[config.mk]
export PLATFORM = ihp-sg13g2
export DESIGN_NAME = disk2_ctrl
export DESIGN_NICKNAME = d
export VERILOG_FILES = /design/src/rtl/disk2_ctrl.sv
export SDC_FILE = /design/constraint.sdc
export NUM_CORES = 1
export LEC_CHECK = 0
export ABC_AREA = 1
export BUFFER_PORTS_ARGS = -buffer_cell sg13g2_buf_4
export CAP_MARGIN = 20
export CORE_ASPECT_RATIO = 1.4
export CORE_MARGIN = 25
export CORE_UTILIZATION = 40
export CTS_CLUSTER_DIAMETER = 60
export DETAILED_ROUTE_END_ITERATION = 8
export GPL_TIMING_DRIVEN = 0
export PLACE_DENSITY = 0.62
export SYNTH_ARGS = -nofsm -noshare
export SYNTH_HDL_FRONTEND = slang
export SYNTH_SLANG_ARGS = --single-unit
[constraint.sdc]
create_clock -name clk -period 4.11 [get_ports clk]
set_clock_uncertainty 0.05 [all_clocks]
set_input_delay 1.233 -clock clk [delete_from_list [all_inputs] [get_ports clk]]
set_output_delay 1.233 -clock clk [all_outputs]
set_load 0.03 [all_outputs]
[src/rtl/disk2_ctrl.sv]
// disk2_ctrl
//
// Soft-switch decoder and mechanics model for a Disk II style floppy
// controller. Each CPU access to the $C0E0-$C0EF window arrives as a
// one-cycle io_sel strobe with the low address nibble. The block latches
// the four stepper phase magnets, the motor on/off state (the spindle keeps
// turning for MOTOR_OFF_CYCLES after a motor-off access), the drive select
// and the Q6/Q7 mode latches. It also tracks the head position in
// half-tracks by sampling the phase magnets once every STEP_CYCLES while
// the spindle runs.
//
// Ports
//   clk         system clock, all state changes on the rising edge
//   rst_n       asynchronous active-low reset
//   io_sel      one-cycle strobe per access to the soft-switch window
//   addr        A[3:0] of that access (switch = addr[3:1], value = addr[0])
//   phs         stepper phase magnet latches, bit n is phase n
//   d1_active   drive 1 spindle running
//   d2_active   drive 2 spindle running
//   q6, q7      mode latches
//   half_track  head position in half-tracks, 0..68
//   track       half_track >> 1
//   step        one-cycle pulse whenever the head actually moves
//   bump        one-cycle pulse when a move is blocked at the end stops

module disk2_ctrl #(
    parameter int MOTOR_OFF_CYCLES = 14318180,
    parameter int STEP_CYCLES      = 14318
) (
    input  logic       clk,
    input  logic       rst_n,
    input  logic       io_sel,
    input  logic [3:0] addr,
    output logic [3:0] phs,
    output logic       d1_active,
    output logic       d2_active,
    output logic       q6,
    output logic       q7,
    output logic [6:0] half_track,
    output logic [5:0] track,
    output logic       step,
    output logic       bump
);

    localparam int CNT_W  = (MOTOR_OFF_CYCLES > 1) ? $clog2(MOTOR_OFF_CYCLES) : 1;
    localparam int STEP_W = (STEP_CYCLES > 1) ? $clog2(STEP_CYCLES) : 1;

    localparam logic [CNT_W-1:0]  OFF_LOAD  = CNT_W'(MOTOR_OFF_CYCLES - 1);
    localparam logic [STEP_W-1:0] STEP_LAST = STEP_W'(STEP_CYCLES - 1);
    localparam logic [6:0]        H_MAX     = 7'd68;

    typedef enum logic [1:0] {
        MOVE_HOLD,
        MOVE_UP,
        MOVE_DOWN
    } move_e;

    logic [3:0]        phs_q,       phs_d;
    logic              motorOn_q,   motorOn_d;
    logic              countRun_q,  countRun_d;
    logic [CNT_W-1:0]  count_q,     count_d;
    logic              driveSel_q,  driveSel_d;
    logic              q6_q,        q6_d;
    logic              q7_q,        q7_d;
    logic [STEP_W-1:0] stepCnt_q,   stepCnt_d;
    logic [6:0]        halfTrack_q, halfTrack_d;
    logic              step_q,      step_d;
    logic              bump_q,      bump_d;

    logic [2:0] sw;
    logic       val;
    logic       stepTick;
    logic [1:0] basePhase;
    logic [1:0] nextPhase;
    logic [1:0] prevPhase;
    move_e      move;

    assign sw  = addr[3:1];
    assign val = addr[0];

    assign stepTick = motorOn_q && (stepCnt_q == STEP_LAST);

    // For an even position the head sits on phase (h>>1)&3. For an odd
    // position it straddles (h-1)>>1 and the one above it; since h is odd,
    // (h-1)>>1 equals h>>1, so both cases share the same base phase.
    // The phase register sampled here is the value from before any
    // same-cycle access, because it is the registered copy.
    always_comb begin
        basePhase = halfTrack_q[2:1];
        nextPhase = basePhase + 2'd1;
        prevPhase = basePhase - 2'd1;
        move      = MOVE_HOLD;
        if (!halfTrack_q[0]) begin
            if (phs_q[basePhase]) begin
                move = MOVE_HOLD;
            end else if (phs_q[nextPhase]) begin
                move = MOVE_UP;
            end else if (phs_q[prevPhase]) begin
                move = MOVE_DOWN;
            end
        end else begin
            if (phs_q[basePhase] && phs_q[nextPhase]) begin
                move = MOVE_HOLD;
            end else if (phs_q[nextPhase]) begin
                move = MOVE_UP;
            end else if (phs_q[basePhase]) begin
                move = MOVE_DOWN;
            end
        end
    end

    // Next-state logic. The countdown expiry is evaluated before the access
    // decode so that a motor-on access in the expiry cycle overrides it.
    always_comb begin
        phs_d       = phs_q;
        motorOn_d   = motorOn_q;
        countRun_d  = countRun_q;
        count_d     = count_q;
        driveSel_d  = driveSel_q;
        q6_d        = q6_q;
        q7_d        = q7_q;
        stepCnt_d   = stepCnt_q;
        halfTrack_d = halfTrack_q;
        step_d      = 1'b0;
        bump_d      = 1'b0;

        if (countRun_q) begin
            if (count_q == '0) begin
                motorOn_d  = 1'b0;
                countRun_d = 1'b0;
            end else begin
                count_d = count_q - 1'b1;
            end
        end

        if (!motorOn_q || stepTick) begin
            stepCnt_d = '0;
        end else begin
            stepCnt_d = stepCnt_q + 1'b1;
        end

        if (stepTick) begin
            case (move)
                MOVE_UP: begin
                    if (halfTrack_q == H_MAX) begin
                        bump_d = 1'b1;
                    end else begin
                        halfTrack_d = halfTrack_q + 7'd1;
                        step_d      = 1'b1;
                    end
                end
                MOVE_DOWN: begin
                    if (halfTrack_q == 7'd0) begin
                        bump_d = 1'b1;
                    end else begin
                        halfTrack_d = halfTrack_q - 7'd1;
                        step_d      = 1'b1;
                    end
                end
                default: begin
                end
            endcase
        end

        if (io_sel) begin
            case (sw)
                3'd0, 3'd1, 3'd2, 3'd3: begin
                    phs_d[sw[1:0]] = val;
                end
                3'd4: begin
                    if (val) begin
                        motorOn_d  = 1'b1;
                        countRun_d = 1'b0;
                        count_d    = '0;
                    end else if (motorOn_q && !countRun_q) begin
                        count_d    = OFF_LOAD;
                        countRun_d = 1'b1;
                    end
                end
                3'd5: driveSel_d = val;
                3'd6: q6_d       = val;
                default: q7_d    = val;
            endcase
        end
    end

    // State registers; reset abandons any countdown or pending step.
    always_ff @(posedge clk or negedge rst_n) begin
        if (!rst_n) begin
            phs_q       <= '0;
            motorOn_q   <= 1'b0;
            countRun_q  <= 1'b0;
            count_q     <= '0;
            driveSel_q  <= 1'b0;
            q6_q        <= 1'b0;
            q7_q        <= 1'b0;
            stepCnt_q   <= '0;
            halfTrack_q <= '0;
            step_q      <= 1'b0;
            bump_q      <= 1'b0;
        end else begin
            phs_q       <= phs_d;
            motorOn_q   <= motorOn_d;
            countRun_q  <= countRun_d;
            count_q     <= count_d;
            driveSel_q  <= driveSel_d;
            q6_q        <= q6_d;
            q7_q        <= q7_d;
            stepCnt_q   <= stepCnt_d;
            halfTrack_q <= halfTrack_d;
            step_q      <= step_d;
            bump_q      <= bump_d;
        end
    end

    assign phs        = phs_q;
    assign d1_active  = motorOn_q & ~driveSel_q;
    assign d2_active  = motorOn_q & driveSel_q;
    assign q6         = q6_q;
    assign q7         = q7_q;
    assign half_track = halfTrack_q;
    assign track      = halfTrack_q[6:1];
    assign step       = step_q;
    assign bump       = bump_q;

endmodule
==> out/results.ini, run 1 <==
[floorplanning]
ios = 30
fp.dieArea_sq_mm = 0.0288
start_util_pct = 41.8
nWellTaps = 0
die_w_um = 151
core_area_sq_mm = 0.0136
die_h_um = 191
rows = 36

[worst_setup_path]
worstPathArrival_ps = 2430
cp.required_ps = 4170
crit_fanout = 8
r2r_start = half_track[1]$_DFFE_PN0P_
reg2reg_setup_slack_ps = 1910
crit_type = input port to register
worstSetupEndpointType = register
cp-start-kind = input port
startpoint = addr[3]

[yosys]
synth_compound_area_share_pct = 10.0
synth_top_area_share_pct = 48.3
yosys_warnings = 1
yosysMostFrequentCell = nand2_1
syn_nets = 411
synth_cell_types = 28
ys_seq_area_share_pct = 48.3
synth_simple_gate_area_share_pct = 29.1
synth_common_cells = nand2_1 (82), dfrbpq_1 (56), inv_1 (47)
synth_ff_type = dfrbpq_1
synth-xor-area-share_pct = 5.88
synth_comb_area_leader = simple AND/OR/NAND/NOR gates
synthTopCellsByArea = dfrbpq_1 (48%), nand2_1 (10%), a21oi_1 (7.0%)
synth-seq-cells = 56
synthCells = 404
synth.avg_cell_area_sq_um = 14.1
synth.area.mux_share_pct = 0
syn_area_sq_mm = 0.00568
synth_top_cell_by_area = dfrbpq_1

[grt]
track_usage_pct = 5.07
antenna_found_initial = 0
metal2_usage_pct = 13.8
grt_overflow = 0
grt.busiest_layer = Metal2
use_metal3_pct = 7.18
grt_start_max_net_pins = 9
grt_first_pass_wirelength_um = 16700
grt_pass1_vias = 2663
use_metal4_pct = 0

[clocking]
cts_setup_buffers = 0
cts_tree = built
clk_pin_slew_ps = 50
cts_resized = 0
numCtsBuffers = 9
worstSkewPairLatency_ps = 240
clockRootBuffer = buf_4
cts_buffer_depth = 2
htree_num_levels = 3
cts_sinks = 56
holdBufCountCts = 0

[sta]
tns_ps = 0
fin_crit_ps = 2370
slew_headroom_pct = 74.9
finalHoldViolations = 0
worst_slew_pin_slew_ps = 628
timing.final.crit_share_pct = 57.7
maxSlewViolCount = 0
final-setup-viol-count = 0
rsz0062_at_grt = no
fin_hold_ws_ps = 259
max_freq_mhz = 422
drv_fanout = 0

[drt]
routed_wl_um = 10200
drcViolationCount = 0
ant_nets = 0
post_drt_wl_per_cell_um = 22.1
vias_per_cell = 5.87
vias = 2710
drt-initial-drc-count = 179
drtPass1Iterations = 4

[power_and_ir_drop]
swShare_pct = 24.3
p_leak_nw = 477
p_sw_w = 0.000377
p_clk_share_pct = 12.8
comb_power_share_pct = 22.1
power.internal_w = 0.00117
seq_power_share_pct = 65.1
powerDensity_mw_per_mm2 = 243
vdd_drop_max_mv = 1.34

[cells_and_area]
fillers = 835
antenna_cells = 0
final_core_utilization_pct = 46.9
final_nets = 471
layout.cells.non_filler = 462
area_growth_pct = 12.3
drive_gt1_share_pct = 11.0

[outcome]
outcome = finished, final reports clean

[job]
drv_cap = 0

[placement]
dpl.hpwl_um = 8000
globalplace.congestion = 0.467
dp_cells = 453
io_buffers = 29

[hold_path]
min-delay-start = stepCnt_q[9]$_DFF_PN0_
hold_class = register to register

## cells by family (layout without fill, tap and decap cells)
family	Yosys count	after routing
compound gates	62	62
xor+xnor	23	23
buf+inv	62	120
flops	56	56
simple gates	201	201
## path summary, 6_finish.rpt
check	end	cells after the start
max in group asynchronous	half_track[3]$_DFFE_PN0P_	4
min reg2reg	stepCnt_q[9]$_DFF_PN0_	2
min	stepCnt_q[9]$_DFF_PN0_	2
min in group asynchronous	stepCnt_q[6]$_DFF_PN0_	3
max reg2reg	half_track[2]$_DFFE_PN0P_	18
max	count_q[17]$_DFF_PN0_	6
## stage by stage
stage	total power [W]	cell area [sq um]	setup WS, ps
6_report	0.00155	6370	1740
5_1_grt	0.00163	6370	1630
4_1_cts	0.00156	6370	1730
3_5_place_dp	0.00136	6240	1460
3_3_place_gp	0.00134	6100	1530
2_1_floorplan	0.00126	5680	1970
## worst max-delay path, cell delays in order
cell and delay [ps]:
buf_4 70, nand2_1 130, nor4_1 520, buf_1 220, buf_1 190, a21oi_1 70
## per-layer routing
metal	routed length, um	part of all wire (%)
Metal5	0	0
Metal4	338	3.3
Metal3	4110	40
Metal2	5760	56
## layout by cell type (no fill, tap or decap), drive strengths merged
master and n:
dfrbpq 56, a21oi 45, nand2b 8, nor3 22
a22oi 1, xor2 5, nand3b 3, nand4 2
nand3 19, inv 49, nor2b 10, and3 1
and2 2, buf 71, xnor2 18, nand2 83
nor4 6, nor2 45, o21ai 16
## flip-flops by register name, indices dropped and copies added (netlist names), 4 cells and up
name        cells
count_q        24
half_track      7
phs             4
stepCnt_q      14
## cell type report
cell class                 count  area, sq um  area share [%]
clock buffer                   9          131            2.05
timing repair buffer          49          566            8.88
buffer                        13          105            1.65
inverter                      49          270            4.24
sequential                    56         2740            43.0
multi-input combinational    286         2560            40.1
## power groups by stage
stage / combinational, W / sequential, W / clock [W]
floorplan: 0.000252 / 0.00101 / 0
global placement: 0.000326 / 0.00102 / 0
detailed placement: 0.000342 / 0.00102 / 0
CTS: 0.000344 / 0.00101 / 0.000205
global route: 0.000386 / 0.00102 / 0.000222
finish: 0.000342 / 0.00101 / 0.000198
No activity file was read; power rests on OpenSTA's default activity.
==> inputs of run 2 (changes only) <==
clock period = 2.25 ns   (was 4.11 ns; I/O delays follow)
==> out/results.ini, run 2 (synthesized netlist as in run 1, its figures left out) <==
[outcome]
outcome = finished, final reports clean

[cells_and_area]
antenna_cells = 0  ; unchanged
area_growth_pct = 13.5
layout_common_cells = nand2_1 (82), dfrbpq_1 (56), inv_1 (47), a21oi_1 (44), nor2_1 (43)
fillers = 836  ; +0.12%
drive_gt1_share_pct = 11.9  ; +0.88 points
layout.cells.non_filler = 470  ; +1.7%
largest_reg_flops = 24  ; unchanged
multi_input_area_sq_mm = 0.00256  ; unchanged
final_core_utilization_pct = 47.4  ; +0.49 points
top_register = count_q
final_nets = 479  ; +1.7%
ff_latch_area_sq_mm = 0.00274  ; unchanged
final_common_cell = nand2_1

[clocking]
clk_pin_slew_ps = 50  ; about the same
cts_buffer_depth = 2  ; unchanged
numCtsBuffers = 9  ; unchanged
worstSkewPairLatency_ps = 240  ; about the same
cts_sinks = 56  ; unchanged
htree_num_levels = 3  ; unchanged
cts_tree = built
clockRootBuffer = buf_4

[worst_setup_path]
crit_family = simple AND/OR/NAND/NOR gates
cp.required_ps = 2320  ; -1850 ps
max_stage_delay_ps = 220  ; -300 ps
worstSetupEndpointType = register
crit_fanout = 8  ; unchanged
r2r_cells = 15  ; -3
worstPathArrival_ps = 2130  ; -300 ps
reg2reg_setup_slack_ps = 190  ; -1720 ps
cp_num_buf_inv = 4  ; +1
path_cells = nor2_2 > nand3_1 > nor3_2 > nand2b_2 > nor3_2 > nand3_1 > nor2b_2 > nand3_1 > inv_2 > a21oi_2 > buf_2 > buf_4 > buf_2 > nand2_1 > a21oi_1
r2r_start = count_q[0]$_DFF_PN0_
cp-start-kind = register
crit_type = register to register
cp_slowest_cell = dfrbpq_1
timing.rr.end = count_q[21]$_DFF_PN0_
cp_common_cell = nand3_1

[grt]
grt_pass1_vias = 2663  ; unchanged
track_usage_pct = 5.07  ; unchanged
grt_start_max_net_pins = 9  ; unchanged
grt_overflow = 0  ; unchanged
antenna_found_initial = 0  ; unchanged
grt_first_pass_wirelength_um = 16700  ; unchanged

[power_and_ir_drop]
vdd_drop_max_mv = 2.88  ; +120%
comb_power_share_pct = 22.3  ; +0.2 points
powerDensity_mw_per_mm2 = 441  ; +81%
power.internal_w = 0.00215  ; +83%
seq_power_share_pct = 64.9  ; -0.2 points
p_leak_nw = 472  ; -1.0%
p_clk_share_pct = 12.7  ; about the same
swShare_pct = 24.4  ; +0.067 points
p_sw_w = 0.000692  ; +84%

[job]
drv_cap = 0  ; unchanged

[sta]
finalWorstSetupSlack_ps = 192  ; -1550 ps
max_freq_mhz = 486
tns_ps = 0  ; unchanged
drv_fanout = 0  ; unchanged
rsz0062_at_grt = no
finalHoldViolations = 0  ; unchanged
worst_slew_pin_slew_ps = 633  ; +4.63 ps
maxSlewViolCount = 0  ; unchanged
timing.final.crit_share_pct = 91.5
fin_crit_ps = 2060
final-setup-viol-count = 0  ; unchanged
slew_headroom_pct = 74.8  ; -0.18 points

[drt]
ant_nets = 0  ; unchanged
wl_metal2_um = 5920  ; +2.7%
metal3_length_um = 4200  ; +2.4%
drtPass1Iterations = 4  ; unchanged
dr_wl_metal4_um = 288  ; -15%
post_drt_wl_per_cell_um = 22.1  ; +0.25%
top_layer_used = Metal4
routed_wl_um = 10400  ; +2.0%
vias = 2769  ; +2.2%
drcViolationCount = 0  ; unchanged
drt-initial-drc-count = 218  ; +22%
vias_per_cell = 5.89  ; +0.44%

[floorplanning]
nWellTaps = 0  ; unchanged
die_w_um = 151  ; unchanged
start_util_pct = 41.8  ; unchanged
ios = 30  ; unchanged
fp.dieArea_sq_mm = 0.0288  ; unchanged
rows = 36  ; unchanged
die_h_um = 191  ; unchanged
core_area_sq_mm = 0.0136  ; unchanged

[hold_path]
whs_endpoint = stepCnt_q[9]$_DFF_PN0_
worstHoldPathCells = 2  ; unchanged
min-delay-start = stepCnt_q[9]$_DFF_PN0_
hold_class = register to register

[placement]
dpl_worst_slack_ps = 56.5  ; -1400 ps
dpl.hpwl_um = 8000  ; unchanged
dp_cells = 453  ; unchanged
globalplace.congestion = 0.467  ; unchanged
io_buffers = 29  ; unchanged

-- run 2: power by group through the flow --
stage	Combinational [W]	Sequential [W]	Clock, W
2_1_floorplan	0.000460	0.00184	0
3_3_place_gp	0.000595	0.00186	0
3_5_place_dp	0.000624	0.00186	0
4_1_cts	0.000628	0.00184	0.000375
5_1_grt	0.000714	0.00187	0.000406
6_report	0.000635	0.00184	0.000361
-- run 2: worst reg2reg max path, stage delays in order (launching register included) --
cell	delay [ps]
dfrbpq_1	220
nor2_2	70
nand3_1	160
nor3_2	170
nand2b_2	90
nor3_2	170
nand3_1	160
nor2b_2	110
nand3_1	140
inv_2	70
a21oi_2	70
buf_2	140
buf_4	100
buf_2	120
nand2_1	50
a21oi_1	60
-- run 2: worst max-delay path by stage --
stage	start	endpoint	slack [ps]	depth (start not counted)
global route	count_q[0]$_DFF_PN0_	count_q[21]$_DFF_PN0_	30	15
CTS	half_track[1]$_DFFE_PN0P_	half_track[2]$_DFFE_PN0P_	40	18
detailed placement	half_track[1]$_DFFE_PN0P_	half_track[2]$_DFFE_PN0P_	60	18
global placement	count_q[0]$_DFF_PN0_	count_q[7]$_DFF_PN0_	220	12
floorplan	half_track[1]$_DFFE_PN0P_	half_track[6]$_DFFE_PN0P_	590	16
finish	count_q[0]$_DFF_PN0_	count_q[21]$_DFF_PN0_	190	15
-- run 2: routing by layer --
metal | up-vias | GRT usage [%]
Metal3 | 63 | 7.18
Metal5 | - | 0
Metal1 | 1470 | -
Metal2 | 1236 | 13.8
Metal4 | 0 | 0
-- run 2: repair_timing --
item                                    CTS  global route
endpoints found under the setup margin    0            14
gates resized for setup                   0             5
endpoints found under the hold margin     0             0
hold buffers                              0             0
setup buffers                             0             8
-- run 2: through the flow --
| step | hold slack, ps | instance area, sq um | power [W] |
|---|---|---|---|
| 6_report | 259 | 6440 | 0.00284 |
| 3_3_place_gp | 246 | 6100 | 0.00245 |
| 5_1_grt | 281 | 6440 | 0.00299 |
| 2_1_floorplan | 223 | 5680 | 0.00230 |
| 4_1_cts | 262 | 6370 | 0.00285 |
| 3_5_place_dp | 248 | 6240 | 0.00249 |
-- run 2: cell type report --
cell class                      count  share of cell area (%)
Timing Repair Buffer               57                    9.83
Multi-Input combinational cell    286                    39.7
Clock buffer                        9                    2.03
Sequential cell                    56                    42.6
Buffer                             13                    1.63
Inverter                           49                    4.20
==> inputs of run 3 (changes only) <==
clock period = 2.2 ns   (was 2.25 ns; I/O delays follow)
==> out/results.ini, run 3 (synthesized netlist as in run 1, its figures left out) <==
[drt]
vias = 2770  ; +0.036%
routed_wl_um = 10400  ; about the same
ant_nets = 0  ; unchanged
drt-initial-drc-count = 213  ; -2.3%
vias_per_cell = 5.88  ; -0.18%
drcViolationCount = 0  ; unchanged
post_drt_wl_per_cell_um = 22.1  ; -0.22%
drtPass1Iterations = 4  ; unchanged

[clocking]
holdBufCountCts = 0  ; unchanged
numCtsBuffers = 9  ; unchanged
worstSkewPairLatency_ps = 240  ; about the same
clk_pin_slew_ps = 50  ; about the same
cts_sinks = 56  ; unchanged
cts_tree = built
cts_buffer_depth = 2  ; unchanged
clockRootBuffer = buf_4
htree_num_levels = 3  ; unchanged

[sta]
rsz0062_at_grt = no
drv_fanout = 0  ; unchanged
tns_ps = 0  ; unchanged
max_freq_mhz = 492  ; +1.3%
fin_crit_ps = 2030  ; -25.7 ps
finalHoldViolations = 0  ; unchanged
worst_slew_pin_slew_ps = 617  ; -16.2 ps
maxSlewViolCount = 0  ; unchanged
finalWorstSetupSlack_ps = 168  ; -24.3 ps
final-setup-viol-count = 0  ; unchanged
timing.final.crit_share_pct = 92.4  ; +0.91 points
slew_headroom_pct = 75.4  ; +0.65 points

[cells_and_area]
final_common_cell = nand2_1
layout_common_cells = nand2_1 (82), dfrbpq_1 (56), inv_1 (47), a21oi_1 (44), nor2_1 (43)
largest_reg_flops = 24  ; unchanged
area_growth_pct = 13.7
top_register = count_q
drive_gt1_share_pct = 11.9  ; -0.025 points
final_nets = 480  ; +0.21%
antenna_cells = 0  ; unchanged

[hold_path]
whs_endpoint = stepCnt_q[9]$_DFF_PN0_
worstHoldPathCells = 2  ; unchanged
min-delay-start = stepCnt_q[9]$_DFF_PN0_
hold_class = register to register

[power_and_ir_drop]
p_leak_nw = 471  ; about the same
comb_power_share_pct = 22.4  ; about the same
vdd_drop_max_mv = 2.50  ; -13%
seq_power_share_pct = 64.9  ; about the same
power.internal_w = 0.00220  ; +2.4%
p_sw_w = 0.000705  ; +1.9%
powerDensity_mw_per_mm2 = 450  ; +2.0%
swShare_pct = 24.3  ; -0.077 points
p_clk_share_pct = 12.7  ; about the same

[floorplanning]
die_w_um = 151  ; unchanged
core_area_sq_mm = 0.0136  ; unchanged
start_util_pct = 41.8  ; unchanged
nWellTaps = 0  ; unchanged
rows = 36  ; unchanged
ios = 30  ; unchanged
die_h_um = 191  ; unchanged
fp.dieArea_sq_mm = 0.0288  ; unchanged

[placement]
globalplace.congestion = 0.467  ; unchanged
dpl.hpwl_um = 8000  ; unchanged
io_buffers = 29  ; unchanged
dpl_worst_slack_ps = 6.52  ; -50.0 ps

[grt]
grt_overflow = 0  ; unchanged
grt_start_max_net_pins = 9  ; unchanged
grt_first_pass_wirelength_um = 16700  ; about the same
track_usage_pct = 5.07  ; unchanged
grt_pass1_vias = 2663  ; unchanged
antenna_found_initial = 0  ; unchanged

[worst_setup_path]
reg2reg_setup_slack_ps = 170  ; -20 ps
worstPathArrival_ps = 2100  ; -30 ps
r2r_start = count_q[0]$_DFF_PN0_
timing.rr.end = count_q[21]$_DFF_PN0_
crit_type = register to register
crit_fanout = 8  ; unchanged
cp-start-kind = register
cp.required_ps = 2270  ; -50 ps
r2r_cells = 15  ; unchanged
worstSetupEndpointType = register

[job]
drv_cap = 0  ; unchanged

[outcome]
outcome = finished, final reports clean

-- run 3: changes by cell type in the layout (fill, tap and decap cells not counted), sizes merged --
cell / change
buf: +1
-- run 3: worst max-delay path, stage by stage, from the launching register on --
cell and delay (ps):
dfrbpq_1 220, nor2_2 70, nand3_1 160, nor3_2 170, nand2b_2 90, nor3_2 170, nand3_1 170, nor2b_2 120
nand3_1 140, inv_2 70, a21oi_2 70, buf_4 110, buf_4 80, buf_2 120, nand2_1 50, a21oi_1 60
-- run 3: per-layer routing --
| layer | GRT usage, % | part of all wire (%) | wire (um) |
|---|---|---|---|
| Metal4 | 0 | 3.2 | 330 |
| Metal2 | 13.8 | 56 | 5880 |
| Metal3 | 7.18 | 40 | 4200 |
| Metal5 | 0 | 0 | 0 |
-- run 3: timing repair --
| action | in CTS | in global routing |
|---|---|---|
| setup buffers | 0 | 9 |
| pin swaps | 0 | 4 |
| setup endpoints to repair | 1 | 19 |
| resized for setup | 1 | 6 |
-- run 3: power by group through the flow --
stage / clock network (W) / registers (W) / logic, W
after floorplan: 0 / 0.00188 / 0.000471
after global placement: 0 / 0.00190 / 0.000609
after detailed placement: 0 / 0.00191 / 0.000638
after CTS: 0.000383 / 0.00189 / 0.000642
after global routing: 0.000415 / 0.00191 / 0.000731
final: 0.000368 / 0.00189 / 0.000650
-- run 3: how the worst max path moves through the flow --
stage | endpoint | cells past startpoint | slack, ps | startpoint
global route | count_q[21]$_DFF_PN0_ | 15 | 30 | count_q[0]$_DFF_PN0_
finish | count_q[21]$_DFF_PN0_ | 15 | 170 | count_q[0]$_DFF_PN0_
CTS | count_q[21]$_DFF_PN0_ | 15 | 4 | count_q[0]$_DFF_PN0_
global placement | count_q[7]$_DFF_PN0_ | 12 | 170 | count_q[0]$_DFF_PN0_
detailed placement | half_track[2]$_DFFE_PN0P_ | 18 | 7 | half_track[1]$_DFFE_PN0P_
floorplan | half_track[6]$_DFFE_PN0P_ | 16 | 540 | half_track[1]$_DFFE_PN0P_
-- run 3: layout make-up --
type / count / area [sq um]
Fill cell: 834 / 7130
Sequential cell: 56 / 2740
Multi-Input combinational cell: 286 / 2560
Timing Repair Buffer: 58 / 646
Inverter: 49 / 274
Clock buffer: 9 / 131
Buffer: 13 / 105
-- run 3: metrics by stage --
stage	util (%)	hold WS [ps]	total power (W)	instances	area, sq um
after floorplan	-	223	0.00235	404	5680
after global placement	44.9	246	0.00251	433	6100
after detailed placement	46.0	248	0.00254	453	6240
after CTS	46.9	262	0.00291	462	6380
after global routing	47.5	281	0.00306	471	6460
final	47.5	259	0.00290	471	6460
